This run uses the ASAP7 PDK with modified .lib files. The gates' delay, capacitance and power values were changed, so the results differ from those of the original ASAP7. The other PDK files (.lef, .gds, wire RC) are unchanged.

===== src/rtl/perf_counter_reader.sv =====
// perf_counter_reader
//   AXI4-Lite read-only master that snapshots a performance-counter bank.
//   A start pulse reads NUM_WORDS consecutive 32-bit words from BASE_ADDR,
//   one transaction at a time, into a local buffer. The buffer is exposed on
//   a combinational random-access port (rd_idx -> rd_data).
//
//   Ports
//     clk, rst           clock, synchronous active-high reset
//     start              1-cycle snapshot request (dropped while busy)
//     busy, done, err    status: busy AR/R/DONE, 1-cycle done, sticky err
//     rd_idx, rd_data    buffer read port (0 for rd_idx >= NUM_WORDS)
//     m_axi_ar*, m_axi_r*  AXI4-Lite read channels
//     m_axi_aw*, m_axi_w*, m_axi_b*  write channels, tied off
//
//   Optional feature: define PERF_READER_TIMEOUT_EN to add an R-channel
//   watchdog. After TIMEOUT_CYCLES cycles without rvalid the current word is
//   filled with 32'hDEADBEEF, err is set and the snapshot ends early.
module perf_counter_reader #(
    parameter logic [31:0] BASE_ADDR      = 32'h0000_0000,
    parameter int          NUM_WORDS      = 32,
    parameter int          TIMEOUT_CYCLES = 255
) (
    input  logic        clk,
    input  logic        rst,
    input  logic        start,
    output logic        busy,
    output logic        done,
    output logic        err,
    input  logic [4:0]  rd_idx,
    output logic [31:0] rd_data,
    output logic [31:0] m_axi_araddr,
    output logic        m_axi_arvalid,
    input  logic        m_axi_arready,
    input  logic [31:0] m_axi_rdata,
    input  logic [1:0]  m_axi_rresp,
    input  logic        m_axi_rvalid,
    output logic        m_axi_rready,
    output logic        m_axi_awvalid,
    output logic        m_axi_wvalid,
    output logic        m_axi_bready,
    output logic [31:0] m_axi_awaddr,
    output logic [31:0] m_axi_wdata,
    output logic [3:0]  m_axi_wstrb
);

    typedef enum logic [1:0] {S_IDLE, S_AR, S_R, S_DONE} state_t;

    localparam logic [4:0] LAST_IDX = 5'(NUM_WORDS - 1);

    state_t              state_q, state_d;
    logic [4:0]          idx_q, idx_d;
    logic                err_q, err_d;
    logic                busy_q, busy_d;
    logic                done_q, done_d;
    logic                arvalid_q, arvalid_d;
    logic                rready_q, rready_d;
    logic [31:0]         araddr_q, araddr_d;
    // Always 32 entries; entries at or above NUM_WORDS are never written and
    // stay zero, so the read port needs no out-of-range indexing.
    logic [31:0][31:0]   buf_q, buf_d;
    logic [4:0]          idx_nxt;
`ifdef PERF_READER_TIMEOUT_EN
    logic [15:0]         wd_q, wd_d;
`endif

    assign idx_nxt = idx_q + 5'd1;

    always_comb begin
        state_d   = state_q;
        idx_d     = idx_q;
        err_d     = err_q;
        busy_d    = busy_q;
        done_d    = 1'b0;
        arvalid_d = 1'b0;
        rready_d  = 1'b0;
        araddr_d  = araddr_q;
        buf_d     = buf_q;
`ifdef PERF_READER_TIMEOUT_EN
        wd_d      = wd_q;
`endif
        // Outputs are registered: each branch sets the values the next state
        // will present, so arvalid/rready/busy/done line up with state_q.
        case (state_q)
            S_IDLE: begin
                busy_d = 1'b0;
                if (start) begin
                    state_d   = S_AR;
                    idx_d     = 5'd0;
                    err_d     = 1'b0;
                    busy_d    = 1'b1;
                    arvalid_d = 1'b1;
                    araddr_d  = BASE_ADDR;
                end
            end
            S_AR: begin
                arvalid_d = 1'b1;
                if (m_axi_arready) begin
                    state_d   = S_R;
                    arvalid_d = 1'b0;
                    rready_d  = 1'b1;
`ifdef PERF_READER_TIMEOUT_EN
                    wd_d      = 16'd0;
`endif
                end
            end
            S_R: begin
                rready_d = 1'b1;
                if (m_axi_rvalid) begin
                    // Data is kept even on an error response.
                    buf_d[idx_q] = m_axi_rdata;
                    if (m_axi_rresp != 2'b00) err_d = 1'b1;
                    rready_d = 1'b0;
                    if (idx_q == LAST_IDX) begin
                        state_d = S_DONE;
                        done_d  = 1'b1;
                    end else begin
                        state_d   = S_AR;
                        idx_d     = idx_nxt;
                        arvalid_d = 1'b1;
                        araddr_d  = BASE_ADDR + {25'd0, idx_nxt, 2'b00};
                    end
                end
`ifdef PERF_READER_TIMEOUT_EN
                else if (wd_q == 16'(TIMEOUT_CYCLES - 1)) begin
                    // This is the TIMEOUT_CYCLES-th empty cycle: give up.
                    buf_d[idx_q] = 32'hDEAD_BEEF;
                    err_d        = 1'b1;
                    rready_d     = 1'b0;
                    state_d      = S_DONE;
                    done_d       = 1'b1;
                end else begin
                    wd_d = wd_q + 16'd1;
                end
`endif
            end
            S_DONE: begin
                state_d = S_IDLE;
                busy_d  = 1'b0;
            end
            default: begin
                state_d = S_IDLE;
                busy_d  = 1'b0;
            end
        endcase
    end

    always_ff @(posedge clk) begin
        if (rst) begin
            state_q   <= S_IDLE;
            idx_q     <= 5'd0;
            err_q     <= 1'b0;
            busy_q    <= 1'b0;
            done_q    <= 1'b0;
            arvalid_q <= 1'b0;
            rready_q  <= 1'b0;
            araddr_q  <= 32'd0;
            buf_q     <= '0;
`ifdef PERF_READER_TIMEOUT_EN
            wd_q      <= 16'd0;
`endif
        end else begin
            state_q   <= state_d;
            idx_q     <= idx_d;
            err_q     <= err_d;
            busy_q    <= busy_d;
            done_q    <= done_d;
            arvalid_q <= arvalid_d;
            rready_q  <= rready_d;
            araddr_q  <= araddr_d;
            buf_q     <= buf_d;
`ifdef PERF_READER_TIMEOUT_EN
            wd_q      <= wd_d;
`endif
        end
    end

    assign rd_data = ({1'b0, rd_idx} < 6'(NUM_WORDS)) ? buf_q[rd_idx] : 32'd0;

    assign busy          = busy_q;
    assign done          = done_q;
    assign err           = err_q;
    assign m_axi_araddr  = araddr_q;
    assign m_axi_arvalid = arvalid_q;
    assign m_axi_rready  = rready_q;
    assign m_axi_awvalid = 1'b0;
    assign m_axi_wvalid  = 1'b0;
    assign m_axi_bready  = 1'b1;
    assign m_axi_awaddr  = 32'd0;
    assign m_axi_wdata   = 32'd0;
    assign m_axi_wstrb   = 4'd0;

endmodule


===== config.mk =====
export PLATFORM = asap7
export DESIGN_NAME = perf_counter_reader
export DESIGN_NICKNAME = d
export VERILOG_FILES = /design/src/rtl/perf_counter_reader.sv
export SDC_FILE = /design/constraint.sdc
export NUM_CORES = 2
export LEC_CHECK = 0
export ABC_CLOCK_PERIOD_IN_PS = 380
export BC_NLDM_LIB_FILES = /design/modified/asap7sc7p5t_AO_RVT_FF_nldm_211120.lib /design/modified/asap7sc7p5t_INVBUF_RVT_FF_nldm_220122.lib /design/modified/asap7sc7p5t_OA_RVT_FF_nldm_211120.lib /design/modified/asap7sc7p5t_SIMPLE_RVT_FF_nldm_211120.lib /design/modified/asap7sc7p5t_SEQ_RVT_FF_nldm_220123.lib
export BUFFER_PORTS_ARGS = -buffer_cell BUFx2_ASAP7_75t_R
export CORE_ASPECT_RATIO = 1.75
export CORE_MARGIN = 0.5
export CORE_UTILIZATION = 45
export CORNER = BC
export DETAILED_ROUTE_END_ITERATION = 10
export PLACE_DENSITY_LB_ADDON = 0.25
export SYNTH_ARGS = -nofsm -noshare
export SYNTH_HDL_FRONTEND = slang
export SYNTH_SLANG_ARGS = --single-unit

===== constraint.sdc =====
# times in ps, capacitances in fF
create_clock -name clk -period 380 [get_ports clk]
set_clock_uncertainty 20 [all_clocks]
set_input_delay 38 -clock clk [delete_from_list [all_inputs] [get_ports clk]]
set_output_delay 38 -clock clk [all_outputs]
set_load 0.5 [all_outputs]

===== asap7_excerpts/config.mk =====
# From asap7/config.mk (excerpt)
# The design's config.mk overrides what is set with ?=.
export DONT_USE_CELLS          = *x1p*_ASAP7* *xp*_ASAP7*
export DONT_USE_CELLS          += SDF* ICG*
export IO_PLACER_H             ?= M4
export IO_PLACER_V             ?= M5
export MIN_ROUTING_LAYER       ?= M2
export MIN_CLK_ROUTING_LAYER   ?= M4
export MAX_ROUTING_LAYER       ?= M7

===== asap7_excerpts/tech.lef =====
# From asap7/lef/asap7_tech_1x_201209.lef (excerpt)
LAYER M1
  TYPE ROUTING ;
  DIRECTION VERTICAL ;
  PITCH 0.036 ;
  WIDTH 0.018 ;
END M1
LAYER M2
  TYPE ROUTING ;
  DIRECTION HORIZONTAL ;
  WIDTH 0.018 ;
  PITCH 0.045 0.036 ;
END M2
LAYER M3
  TYPE ROUTING ;
  DIRECTION VERTICAL ;
  PITCH 0.036 ;
  WIDTH 0.018 ;
END M3
LAYER M4
  TYPE ROUTING ;
  DIRECTION HORIZONTAL ;
  PITCH 0.048 ;
  WIDTH 0.024 ;
END M4
LAYER M5
  TYPE ROUTING ;
  DIRECTION VERTICAL ;
  PITCH 0.048 ;
  WIDTH 0.024 ;
END M5
LAYER M6
  TYPE ROUTING ;
  DIRECTION HORIZONTAL ;
  PITCH 0.064 ;
  WIDTH 0.032 ;
END M6
LAYER M7
  TYPE ROUTING ;
  DIRECTION VERTICAL ;
  PITCH 0.064 ;
  WIDTH 0.032 ;
  TYPE ROUTING ;
  DIRECTION VERTICAL ;
END M7
# From asap7/lef/asap7sc7p5t_28_R_1x_220121a.lef (excerpt)
SITE asap7sc7p5t
  CLASS CORE ;
  SIZE 0.054 BY 0.270 ;
END asap7sc7p5t

===== asap7_excerpts/setRC.tcl =====
# From asap7/setRC.tcl (excerpt)
# Resistance in kohm and capacitance in fF, per um of wire. Final timing uses extracted values instead.
set_layer_rc -layer M2 -resistance 4.62311E-02 -capacitance 1.84542E-01
set_layer_rc -layer M3 -resistance 3.63251E-02 -capacitance 1.53955E-01
set_layer_rc -layer M4 -resistance 2.03083E-02 -capacitance 1.89434E-01
set_layer_rc -layer M5 -resistance 1.93005E-02 -capacitance 1.71593E-01
set_layer_rc -layer M6 -resistance 1.18619E-02 -capacitance 1.76146E-01
set_layer_rc -layer M7 -resistance 1.25311E-02 -capacitance 1.47030E-01
set_wire_rc -signal -resistance 3.23151E-02 -capacitance 1.73323E-01
set_wire_rc -clock -resistance 5.13971E-02 -capacitance 1.44549E-01

===== asap7_excerpts/modified/cells.lib =====
/* Modified .lib (not the original ASAP7 values) */
/* Excerpt of the modified library that the flow read. It holds, for a selection of cell families,
   the type with the most total area after synthesis. Some cells of the worst setup path after
   synthesis are included. Delay tables are given for some arcs of that path, cut to the rows and
   columns near its slews and loads. Of an arc's conditions, only those that set its delay on the
   path are kept. The other tables are samples, cut to their first index points. All files have the
   units and conditions of the first. Everything else is left out. */
/* /design/modified/asap7sc7p5t_AO_RVT_FF_nldm_211120.lib (modified) */
library (asap7sc7p5t_AO_RVT_FF_nldm_211120) {
  delay_model : table_lookup;
  capacitive_load_unit (1,ff);
  leakage_power_unit : "1pW";
  time_unit : "1ps";
  voltage_unit : "1V";
  nom_voltage : 0.77;
  lu_table_template (delay_template_7x7_x1) {
    variable_1 : input_net_transition;
    variable_2 : total_output_net_capacitance;
  }
  cell (AO21x1_ASAP7_75t_R) {
    area : 0.08748;
    leakage_power () {
      value : 69.7128;
    }
    pin (Y) {
      direction : output;
      function : "(A1 * A2) + (B)";
      timing () {
        related_pin : "A1";
        timing_sense : positive_unate;
        timing_type : combinational;
        cell_rise (delay_template_7x7_x1) {
          index_1 ("5, 10, 20");
          index_2 ("0.72, 1.44");
          values ( \
            "13.1669, 15.5959", \
            "14.1044, 16.5374", \
            "15.6567, 18.1341" \
          );
        }
      }
    }
    pin (A1) {
      direction : input;
      capacitance : 0.75021;
      rise_capacitance : 0.75021;
      fall_capacitance : 0.740032;
    }
    pin (A2) {
      direction : input;
      capacitance : 0.767349;
      rise_capacitance : 0.767349;
      fall_capacitance : 0.767141;
    }
    pin (B) {
      direction : input;
      capacitance : 0.7677;
      rise_capacitance : 0.75845;
      fall_capacitance : 0.7677;
    }
  }
}
/* /design/modified/asap7sc7p5t_INVBUF_RVT_FF_nldm_220122.lib (modified) */
library (asap7sc7p5t_INVBUF_RVT_FF_nldm_211120) {
  lu_table_template (delay_template_7x7_x1) {
    variable_1 : input_net_transition;
    variable_2 : total_output_net_capacitance;
  }
  cell (BUFx2_ASAP7_75t_R) {
    area : 0.0729;
    leakage_power () {
      value : 78.2807;
    }
    pin (Y) {
      direction : output;
      function : "A";
    }
    pin (A) {
      direction : input;
      capacitance : 0.588583;
      rise_capacitance : 0.588583;
      fall_capacitance : 0.58824;
    }
  }
  cell (BUFx3_ASAP7_75t_R) {
    area : 0.08748;
    pin (Y) {
      direction : output;
      function : "A";
      timing () {
        related_pin : "A";
        timing_sense : positive_unate;
        timing_type : combinational;
        cell_fall (delay_template_7x7_x1) {
          index_1 ("5, 10, 20");
          index_2 ("2.88, 5.76, 11.52, 23.04");
          values ( \
            "12.545, 15.0169, 19.3828, 27.6422", \
            "14.0147, 16.4805, 20.8481, 29.1199", \
            "16.818, 19.2884, 23.6676, 31.9328" \
          );
        }
      }
    }
    pin (A) {
      direction : input;
      capacitance : 0.707383;
      rise_capacitance : 0.707233;
      fall_capacitance : 0.707383;
    }
  }
  cell (INVx1_ASAP7_75t_R) {
    area : 0.04374;
    leakage_power () {
      value : 47.6197;
    }
    pin (Y) {
      direction : output;
      function : "!A";
      timing () {
        related_pin : "A";
        timing_sense : negative_unate;
        timing_type : combinational;
        cell_rise (delay_template_7x7_x1) {
          index_1 ("5, 10, 20");
          index_2 ("0.72, 1.44, 2.88");
          values ( \
            "5.61139, 7.74504, 11.9231", \
            "7.20825, 9.56193, 13.7211", \
            "9.46811, 12.5945, 17.521" \
          );
        }
      }
    }
    pin (A) {
      direction : input;
      capacitance : 0.683716;
      rise_capacitance : 0.683678;
      fall_capacitance : 0.683716;
    }
  }
}
/* /design/modified/asap7sc7p5t_OA_RVT_FF_nldm_211120.lib (modified) */
library (asap7sc7p5t_OA_RVT_FF_nldm_211120) {
  lu_table_template (delay_template_7x7_x1) {
    variable_1 : input_net_transition;
    variable_2 : total_output_net_capacitance;
  }
  power_lut_template (power_template_7x7_x1) {
    variable_1 : input_transition_time;
    variable_2 : total_output_net_capacitance;
  }
  cell (OA211x2_ASAP7_75t_R) {
    area : 0.11664;
    leakage_power () {
      value : 105.475;
    }
    pin (Y) {
      direction : output;
      function : "(A1 * B * C) + (A2 * B * C)";
      timing () {
        related_pin : "B";
        timing_sense : positive_unate;
        timing_type : combinational;
        when : "(A1 * !A2 * C)";
        cell_rise (delay_template_7x7_x1) {
          index_1 ("10, 20");
          index_2 ("1.44, 2.88, 5.76");
          values ( \
            "22.0549, 25.0714, 30.0891", \
            "24.2968, 27.3138, 32.3273" \
          );
        }
      }
      internal_power () {
        related_pin : "C";
        when : "(!A1 * A2 * B)";
        rise_power (power_template_7x7_x1) {
          index_1 ("5, 10, 20");
          index_2 ("1.44, 2.88");
          values ( \
            "0.162054, 0.16629", \
            "0.160551, 0.164644", \
            "0.158685, 0.162143" \
          );
        }
      }
    }
    pin (A1) {
      direction : input;
      capacitance : 0.573636;
      rise_capacitance : 0.568837;
      fall_capacitance : 0.573636;
    }
    pin (A2) {
      direction : input;
      capacitance : 0.604644;
      rise_capacitance : 0.604271;
      fall_capacitance : 0.604644;
    }
    pin (B) {
      direction : input;
      capacitance : 0.463238;
      rise_capacitance : 0.463238;
      fall_capacitance : 0.456108;
    }
    pin (C) {
      direction : input;
      capacitance : 0.474097;
      rise_capacitance : 0.474097;
      fall_capacitance : 0.465491;
    }
  }
}
/* /design/modified/asap7sc7p5t_SIMPLE_RVT_FF_nldm_211120.lib (modified) */
library (asap7sc7p5t_SIMPLE_RVT_FF_nldm_250407) {
  lu_table_template (delay_template_7x7) {
    variable_1 : input_net_transition;
    variable_2 : total_output_net_capacitance;
  }
  power_lut_template (power_template_7x7) {
    variable_1 : input_transition_time;
    variable_2 : total_output_net_capacitance;
  }
  cell (AND2x2_ASAP7_75t_R) {
    area : 0.08748;
    cell_leakage_power : 95.0451;
    leakage_power () {
      value : 95.0451;
    }
    pin (Y) {
      direction : output;
      function : "(A * B)";
      timing () {
        related_pin : "A";
        timing_sense : positive_unate;
        timing_type : combinational;
        cell_rise (delay_template_7x7) {
          index_1 ("5, 10");
          index_2 ("1.44, 2.88, 5.76");
          values ( \
            "18.3248, 21.4625, 26.8751", \
            "19.5479, 22.6826, 28.0881" \
          );
        }
      }
    }
    pin (A) {
      direction : input;
      capacitance : 0.706909;
      rise_capacitance : 0.706909;
      fall_capacitance : 0.692795;
    }
    pin (B) {
      direction : input;
      capacitance : 0.721264;
      rise_capacitance : 0.720174;
      fall_capacitance : 0.721264;
    }
  }
  cell (NAND2x1_ASAP7_75t_R) {
    area : 0.08748;
    cell_leakage_power : 65.7205;
    leakage_power () {
      value : 65.7205;
    }
    pin (Y) {
      direction : output;
      function : "(!A) + (!B)";
      internal_power () {
        related_pin : "B";
        rise_power (power_template_7x7) {
          index_1 ("5, 10, 20");
          index_2 ("0.72, 1.44");
          values ( \
            "0.163165, 0.178392", \
            "0.148816, 0.162027", \
            "0.143743, 0.151647" \
          );
        }
      }
    }
    pin (A) {
      direction : input;
      capacitance : 0.927923;
      rise_capacitance : 0.927923;
      fall_capacitance : 0.898967;
    }
    pin (B) {
      direction : input;
      capacitance : 0.929273;
      rise_capacitance : 0.927888;
      fall_capacitance : 0.929273;
    }
  }
  cell (NAND2x2_ASAP7_75t_R) {
    area : 0.1458;
    pin (Y) {
      direction : output;
      function : "(!A) + (!B)";
      timing () {
        related_pin : "A";
        timing_sense : negative_unate;
        timing_type : combinational;
        cell_fall (delay_template_7x7) {
          index_1 ("20, 40, 80");
          index_2 ("1.44, 2.88, 5.76, 11.52");
          values ( \
            "9.14157, 11.4959, 15.6338, 23.0256", \
            "10.7021, 13.7029, 18.6744, 27.1126", \
            "11.8911, 15.9497, 22.5352, 32.9092" \
          );
        }
      }
    }
    pin (A) {
      direction : input;
      capacitance : 1.80522;
      rise_capacitance : 1.80522;
      fall_capacitance : 1.75112;
    }
    pin (B) {
      direction : input;
      capacitance : 1.91071;
      rise_capacitance : 1.90744;
      fall_capacitance : 1.91071;
    }
  }
  cell (NOR2x1_ASAP7_75t_R) {
    area : 0.08748;
    cell_leakage_power : 63.3046;
    leakage_power () {
      value : 63.3046;
    }
    pin (Y) {
      direction : output;
      function : "(!A * !B)";
      timing () {
        related_pin : "A";
        timing_sense : negative_unate;
        timing_type : combinational;
        cell_rise (delay_template_7x7) {
          index_1 ("5, 10");
          index_2 ("0.72, 1.44");
          values ( \
            "10.0907, 12.9001", \
            "11.9032, 14.8023" \
          );
        }
      }
    }
    pin (A) {
      direction : input;
      capacitance : 1.20928;
      rise_capacitance : 1.16855;
      fall_capacitance : 1.20928;
    }
    pin (B) {
      direction : input;
      capacitance : 1.22565;
      rise_capacitance : 1.22565;
      fall_capacitance : 1.22348;
    }
  }
  cell (OR3x1_ASAP7_75t_R) {
    area : 0.08748;
    cell_leakage_power : 107.754;
    leakage_power () {
      value : 107.754;
    }
    pin (Y) {
      direction : output;
      function : "(A) + (B) + (C)";
    }
    pin (A) {
      direction : input;
      capacitance : 0.804045;
      rise_capacitance : 0.804045;
      fall_capacitance : 0.802534;
    }
    pin (B) {
      direction : input;
      capacitance : 0.75422;
      rise_capacitance : 0.739796;
      fall_capacitance : 0.75422;
    }
    pin (C) {
      direction : input;
      capacitance : 0.79491;
      rise_capacitance : 0.77879;
      fall_capacitance : 0.79491;
    }
  }
  cell (OR4x2_ASAP7_75t_R) {
    area : 0.11664;
    pin (Y) {
      direction : output;
      function : "(A) + (B) + (C) + (D)";
      timing () {
        related_pin : "D";
        timing_sense : positive_unate;
        timing_type : combinational;
        cell_fall (delay_template_7x7) {
          index_1 ("10, 20, 40, 80");
          index_2 ("1.44, 2.88, 5.76");
          values ( \
            "43.7555, 48.1804, 55.2547", \
            "45.7353, 50.158, 57.2373", \
            "49.2919, 53.7127, 60.7989", \
            "54.4698, 59.0328, 66.3378" \
          );
        }
      }
    }
    pin (A) {
      direction : input;
      capacitance : 0.808052;
      rise_capacitance : 0.808052;
      fall_capacitance : 0.80664;
    }
    pin (B) {
      direction : input;
      capacitance : 0.755183;
      rise_capacitance : 0.740796;
      fall_capacitance : 0.755183;
    }
    pin (C) {
      direction : input;
      capacitance : 0.75237;
      rise_capacitance : 0.737369;
      fall_capacitance : 0.75237;
    }
    pin (D) {
      direction : input;
      capacitance : 0.774549;
      rise_capacitance : 0.757696;
      fall_capacitance : 0.774549;
    }
  }
  cell (TIEHIx1_ASAP7_75t_R) {
    area : 0.04374;
    cell_leakage_power : 1.01187;
    leakage_power () {
      value : 1.01187;
    }
    pin (H) {
      direction : output;
      function : "1";
    }
  }
}
/* /design/modified/asap7sc7p5t_SEQ_RVT_FF_nldm_220123.lib (modified) */
library (asap7sc7p5t_SEQ_RVT_FF_nldm_220123) {
  lu_table_template (delay_template_7x7) {
    variable_1 : input_net_transition;
    variable_2 : total_output_net_capacitance;
  }
  power_lut_template (passive_power_template_7x1) {
    variable_1 : input_transition_time;
  }
  cell (DFFHQNx1_ASAP7_75t_R) {
    area : 0.2916;
    leakage_power () {
      value : 220.019;
    }
    pin (QN) {
      direction : output;
      function : "IQN";
      timing () {
        related_pin : "CLK";
        timing_sense : non_unate;
        timing_type : rising_edge;
        cell_rise (delay_template_7x7) {
          index_1 ("5, 10");
          index_2 ("5.76, 11.52");
          values ( \
            "82.1227, 107.496", \
            "84.6028, 109.997" \
          );
        }
      }
    }
    pin (CLK) {
      direction : input;
      capacitance : 0.448929;
      rise_capacitance : 0.445006;
      fall_capacitance : 0.448929;
      internal_power () {
        when : "(!D * !QN)";
        fall_power (passive_power_template_7x1) {
          index_1 ("5, 10");
          values ( \
            "0.525555, 0.521313" \
          );
        }
      }
    }
    pin (D) {
      direction : input;
      capacitance : 0.534361;
      rise_capacitance : 0.534361;
      fall_capacitance : 0.53256;
    }
    ff (IQN,IQNN) {
      clocked_on : "CLK";
      next_state : "!D";
    }
  }
}

# results with the modified .lib
The excerpt's cells in the synthesized netlist
- instances and area (cell ; number ; total area (um^2)):
    DFFHQNx1 ; 1036 ; 302.098
    OA211x2 ; 1537 ; 179.276
    NAND2x1 ; 1291 ; 112.937
    BUFx2 ; 633 ; 46.146
    INVx1 ; 524 ; 22.920
    AO21x1 ; 261 ; 22.832
    OR3x1 ; 136 ; 11.897
    BUFx3 ; 91 ; 7.961
    NAND2x2 ; 9 ; 1.312
    NOR2x1 ; 10 ; 0.875
    AND2x2 ; 9 ; 0.787
    OR4x2 ; 1 ; 0.117
    TIEHIx1 ; 1 ; 0.044
    types not in the excerpt (21) ; 212 ; 25.150
    total ; 5751 ; 734.351

Cell delays on the worst setup path before layout
Ideal clock, no wire load.
- kind: register to register
- launch clock arrival: 0.0 ps
- arc by arc (cell ; timing arc ; edges ; input slew (ps) ; fanout ; output load (fF) ; arc delay (ps) ; arrival at the output (ps)):
    DFFHQNx1 ; CLK -> QN ; rise -> rise ; 0.0 ; 6 ; 5.79 ; 79.8 ; 79.8
    NAND2x2 ; A -> Y ; rise -> fall ; 67.0 ; 5 ; 3.79 ; 17.1 ; 96.9
    OR4x2 ; D -> Y ; fall -> fall ; 23.1 ; 5 ; 4.32 ; 54.3 ; 151.2
    OR2x2 ; A -> Y ; fall -> fall ; 27.3 ; 1 ; 0.71 ; 27.0 ; 178.2
    BUFx3 ; A -> Y ; fall -> fall ; 8.9 ; 10 ; 9.91 ; 19.3 ; 197.5
    BUFx6f ; A -> Y ; fall -> fall ; 17.6 ; 10 ; 9.29 ; 17.3 ; 214.8
    NAND2x1 ; B -> Y ; fall -> rise ; 10.5 ; 1 ; 0.46 ; 8.6 ; 223.5
    OA211x2 ; B -> Y ; rise -> rise ; 16.0 ; 1 ; 0.53 ; 21.5 ; 245.0
- arrival time: 245.0 ps
- required time: 335.8 ps
- slack: 90.8 ps

# results with the modified .lib
==> results.sh <==
export IMPL_dp_hpwl_um=12400
export IMPL_dieWidth_um=31.5
export IMPL_power_density_nw_per_um2=8260
export IMPL_vias=54663
export IMPL_async_flop_share_pct=0
export IMPL_start_util_pct=45.3
export IMPL_tns_ps=0
export IMPL_diodes=0
export IMPL_p_sw_uw=1780
export IMPL_finalWirelength_um=20000
export IMPL_fill_cells=7944
export IMPL_rr_worst_depth=6
export IMPL_cts_tree="built"
export IMPL_area_delta_synth_final_pct=4.27
export IMPL_min_to="buf_q[401]"
export IMPL_grt_max_degree=103
export IMPL_netSwitchingFraction_pct=28.2
export IMPL_drtIter0Drc=1466
export IMPL_final_instance_count_excl_fill=6158
export IMPL_synth_comb_area_leader="compound AO/OA/AOI/OAI gates"
export IMPL_irDropWorstVdd_uv=4940
export IMPL_gp_congestion=0.570
export IMPL_power_frac_seq_pct=46.9
export IMPL_dieArea_um2=1720
export IMPL_tightest_slew_ps=207
export IMPL_grt_pass1_vias=46471
export IMPL_route_detailed_drc=0
export IMPL_ys_flop_type="DFFHQNx1"
export IMPL_clockRootBuffer="BUFx16f"
export IMPL_stdcell_area_um2=766
export IMPL_grt_pass1_wl_um=28600
export IMPL_hp_class="primary input to register"
export IMPL_crit_path_max_fanout=24
export IMPL_pwr_share_comb_pct=9.7
export IMPL_rows=197
export IMPL_ys_ff_latch=1036
export IMPL_wl_per_cell_um=3.25
export IMPL_yosysMostFrequentCell="OA211x2"
export IMPL_reg2reg_to="buf_q[306]"
export IMPL_dr_pass1_iters=5
export IMPL_hold_buffers=125
export IMPL_critPathKind="register to register"
export IMPL_clk_latency_ps=69
export IMPL_rsz0062_at_grt="false"
export IMPL_dieHeight_um=54.4
export IMPL_netlist_top_cells_area="DFFHQNx1, OA211x2, NAND2x1, BUFx2, INVx1"
export IMPL_cts_max_path_buffers=3
export IMPL_cp_required_ps=411
export IMPL_synth_xor_area_share_pct=0
export IMPL_internal_power_uw=4540
export IMPL_cp_start_kind="register"
export IMPL_syn_area_um2=734
export IMPL_synth_largest_area_cell="DFFHQNx1"
export IMPL_syn_inst=5751
export IMPL_r2r_slack_ps=20
export IMPL_setup_violations=0
export IMPL_synthSimpleGateAreaFrac_pct=18.8
export IMPL_min_period_over_period_pct=94.7
export IMPL_antenna_left=0
export IMPL_yosys_warnings=1
export IMPL_final_hold_viol_count=0
export IMPL_p_total_uw=6320
export IMPL_slew_violations=0
export IMPL_via_per_inst=8.88
export IMPL_cts_reportedPaths_clkPinSlew_ps=14
export IMPL_h_tree_depth=2
export IMPL_critPathArrivalTime_ps=391
export IMPL_postCtsSetupBuffers=0
export IMPL_slew_headroom_pct=35.5
export IMPL_ios=184
export IMPL_period_needed_ps=360
export IMPL_holdCritStartpoint="m_axi_rdata[17]"
export IMPL_syn_avg_cell_area_um2=0.128
export IMPL_power_leakage_uw=0.610
export IMPL_overflow=0
export IMPL_cp_end_kind="register"
export IMPL_place_area_um2=731
export IMPL_yosys_cell_types_count=34
export IMPL_grt_util_all_layers_pct=13.4
export IMPL_clock_power_share_pct=43.4
export IMPL_holdPathStages=3
export IMPL_synthAdderAreaFrac_pct=0
export IMPL_nNetsFinal=5673
export IMPL_cts_buffers=45
export IMPL_drive_above_1_share_pct=38.8
export IMPL_ys_top_cells_by_count="OA211x2, NAND2x1, DFFHQNx1, BUFx2, INVx1"
export IMPL_drv_cap=0
export IMPL_ys_seq_area_share_pct=41.1
export IMPL_port_buffers=85
export IMPL_core_area_um2=1620
export IMPL_place_inst=5950
export IMPL_clkSinkCount=1036
export IMPL_ctsResizeCount=0
export IMPL_outcome="completed"
export IMPL_max_clock_freq_mhz=2780
export IMPL_yosysTopAreaCellShare_pct=41.1
export IMPL_r2r_start="state_q[1]"
export IMPL_synth_compound_area_share_pct=29.0
## flip-flops by register name, summed over array words and instances, names as in the netlist
| name | count |
|---|---|
| buf_q | 1024 |
| busy | 1 |
| done | 1 |
| err | 1 |
| m_axi_araddr | 5 |
| m_axi_arvalid | 1 |
| m_axi_rready | 1 |
| state_q | 2 |
## placed cells by master, fill, tap and decap left out, types with 2 or more instances in the layout
master / Yosys / final
AND5x2: 1 / 2
BUFx3: 91 / 206
OA21x2: 6 / 6
NOR2x2: 1 / 2
AO221x1: 32 / 32
OR4x1: 69 / 69
AND2x2: 9 / 9
AO33x2: 32 / 32
OR5x1: 2 / 2
NAND2x1: 1291 / 1291
OA211x2: 1537 / 1537
INVx1: 524 / 522
BUFx24: 0 / 49
BUFx16f: 0 / 5
NOR2x1: 10 / 9
AND3x2: 1 / 5
NAND2x2: 9 / 9
OR3x1: 136 / 136
OR2x2: 16 / 16
BUFx6f: 14 / 75
INVx3: 0 / 14
AO21x1: 261 / 261
INVx2: 6 / 7
AOI21x1: 5 / 5
AND4x1: 3 / 2
BUFx8: 0 / 7
BUFx2: 633 / 211
TIELOx1: 1 / 97
DFFHQNx1: 1036 / 1036
## routing by layer
metal	GRT usage, %	vias to the layer above	routed length [um]
M7	0	-	0
M2	29.6	31257	6910
M6	0	0	3
M4	1.86	261	1830
M5	2.08	2	420
M3	31.0	3600	10800
M1	-	19543	-
## cell families (layout without fill, tap and decap cells)
kind of cell,after synthesis,after routing
AOI/OAI and AO/OA,1876,1876
buffers and inverters,1280,1098
DFF,1036,1036
other,2,98
and+or+nand+nor,1557,1557
## critical path, cell delays in order (launching register included)
cell,delay (ps)
DFFHQNx1,68
BUFx3,28
NOR2x1,25
AND4x2,49
NAND2x1,33
BUFx3,25
OA211x2,37
## through the flow
step,util (%),setup WS [ps],hold WS (ps)
3_3_place_gp,45.1,42.5,39.1
6_report,47.3,20.3,9.65
4_1_cts,47.3,7.12,0.230
2_1_floorplan,-,90.8,24.9
5_1_grt,47.3,10.5,2.13
3_5_place_dp,45.1,40.0,39.1
## worst max path at each step
stage                           from     endpoint  slack, ps
final                     state_q[1]   buf_q[306]         20
after global routing      buf_q[842]  rd_data[10]         11
after CTS                 buf_q[960]   rd_data[0]          7
after detailed placement  state_q[1]   buf_q[306]         40
after global placement    state_q[1]   buf_q[969]         42
after floorplan           state_q[0]   buf_q[675]         91
## layout make-up
class	instances	area, um^2	area share, %
Multi-Input combinational cell	3433	352	45.9
Sequential cell	1036	302	39.5
Timing Repair Buffer	485	44.1	5.76
Clock buffer	68	24.5	3.20
Inverter	530	23.3	3.05
Tap cell	493	14.4	1.88
Tie cell	98	4.29	0.560
Clock inverter	15	1.34	0.175
## power groups by stage
stage	Clock [uW]	Sequential, uW	Combinational [uW]
floorplan	0	3070	474
global placement	0	3070	577
detailed placement	0	3070	578
CTS	2750	2970	607
global route	2850	2960	637
finish	2750	2960	613
Note: power is estimated with default switching activity, not from simulation.
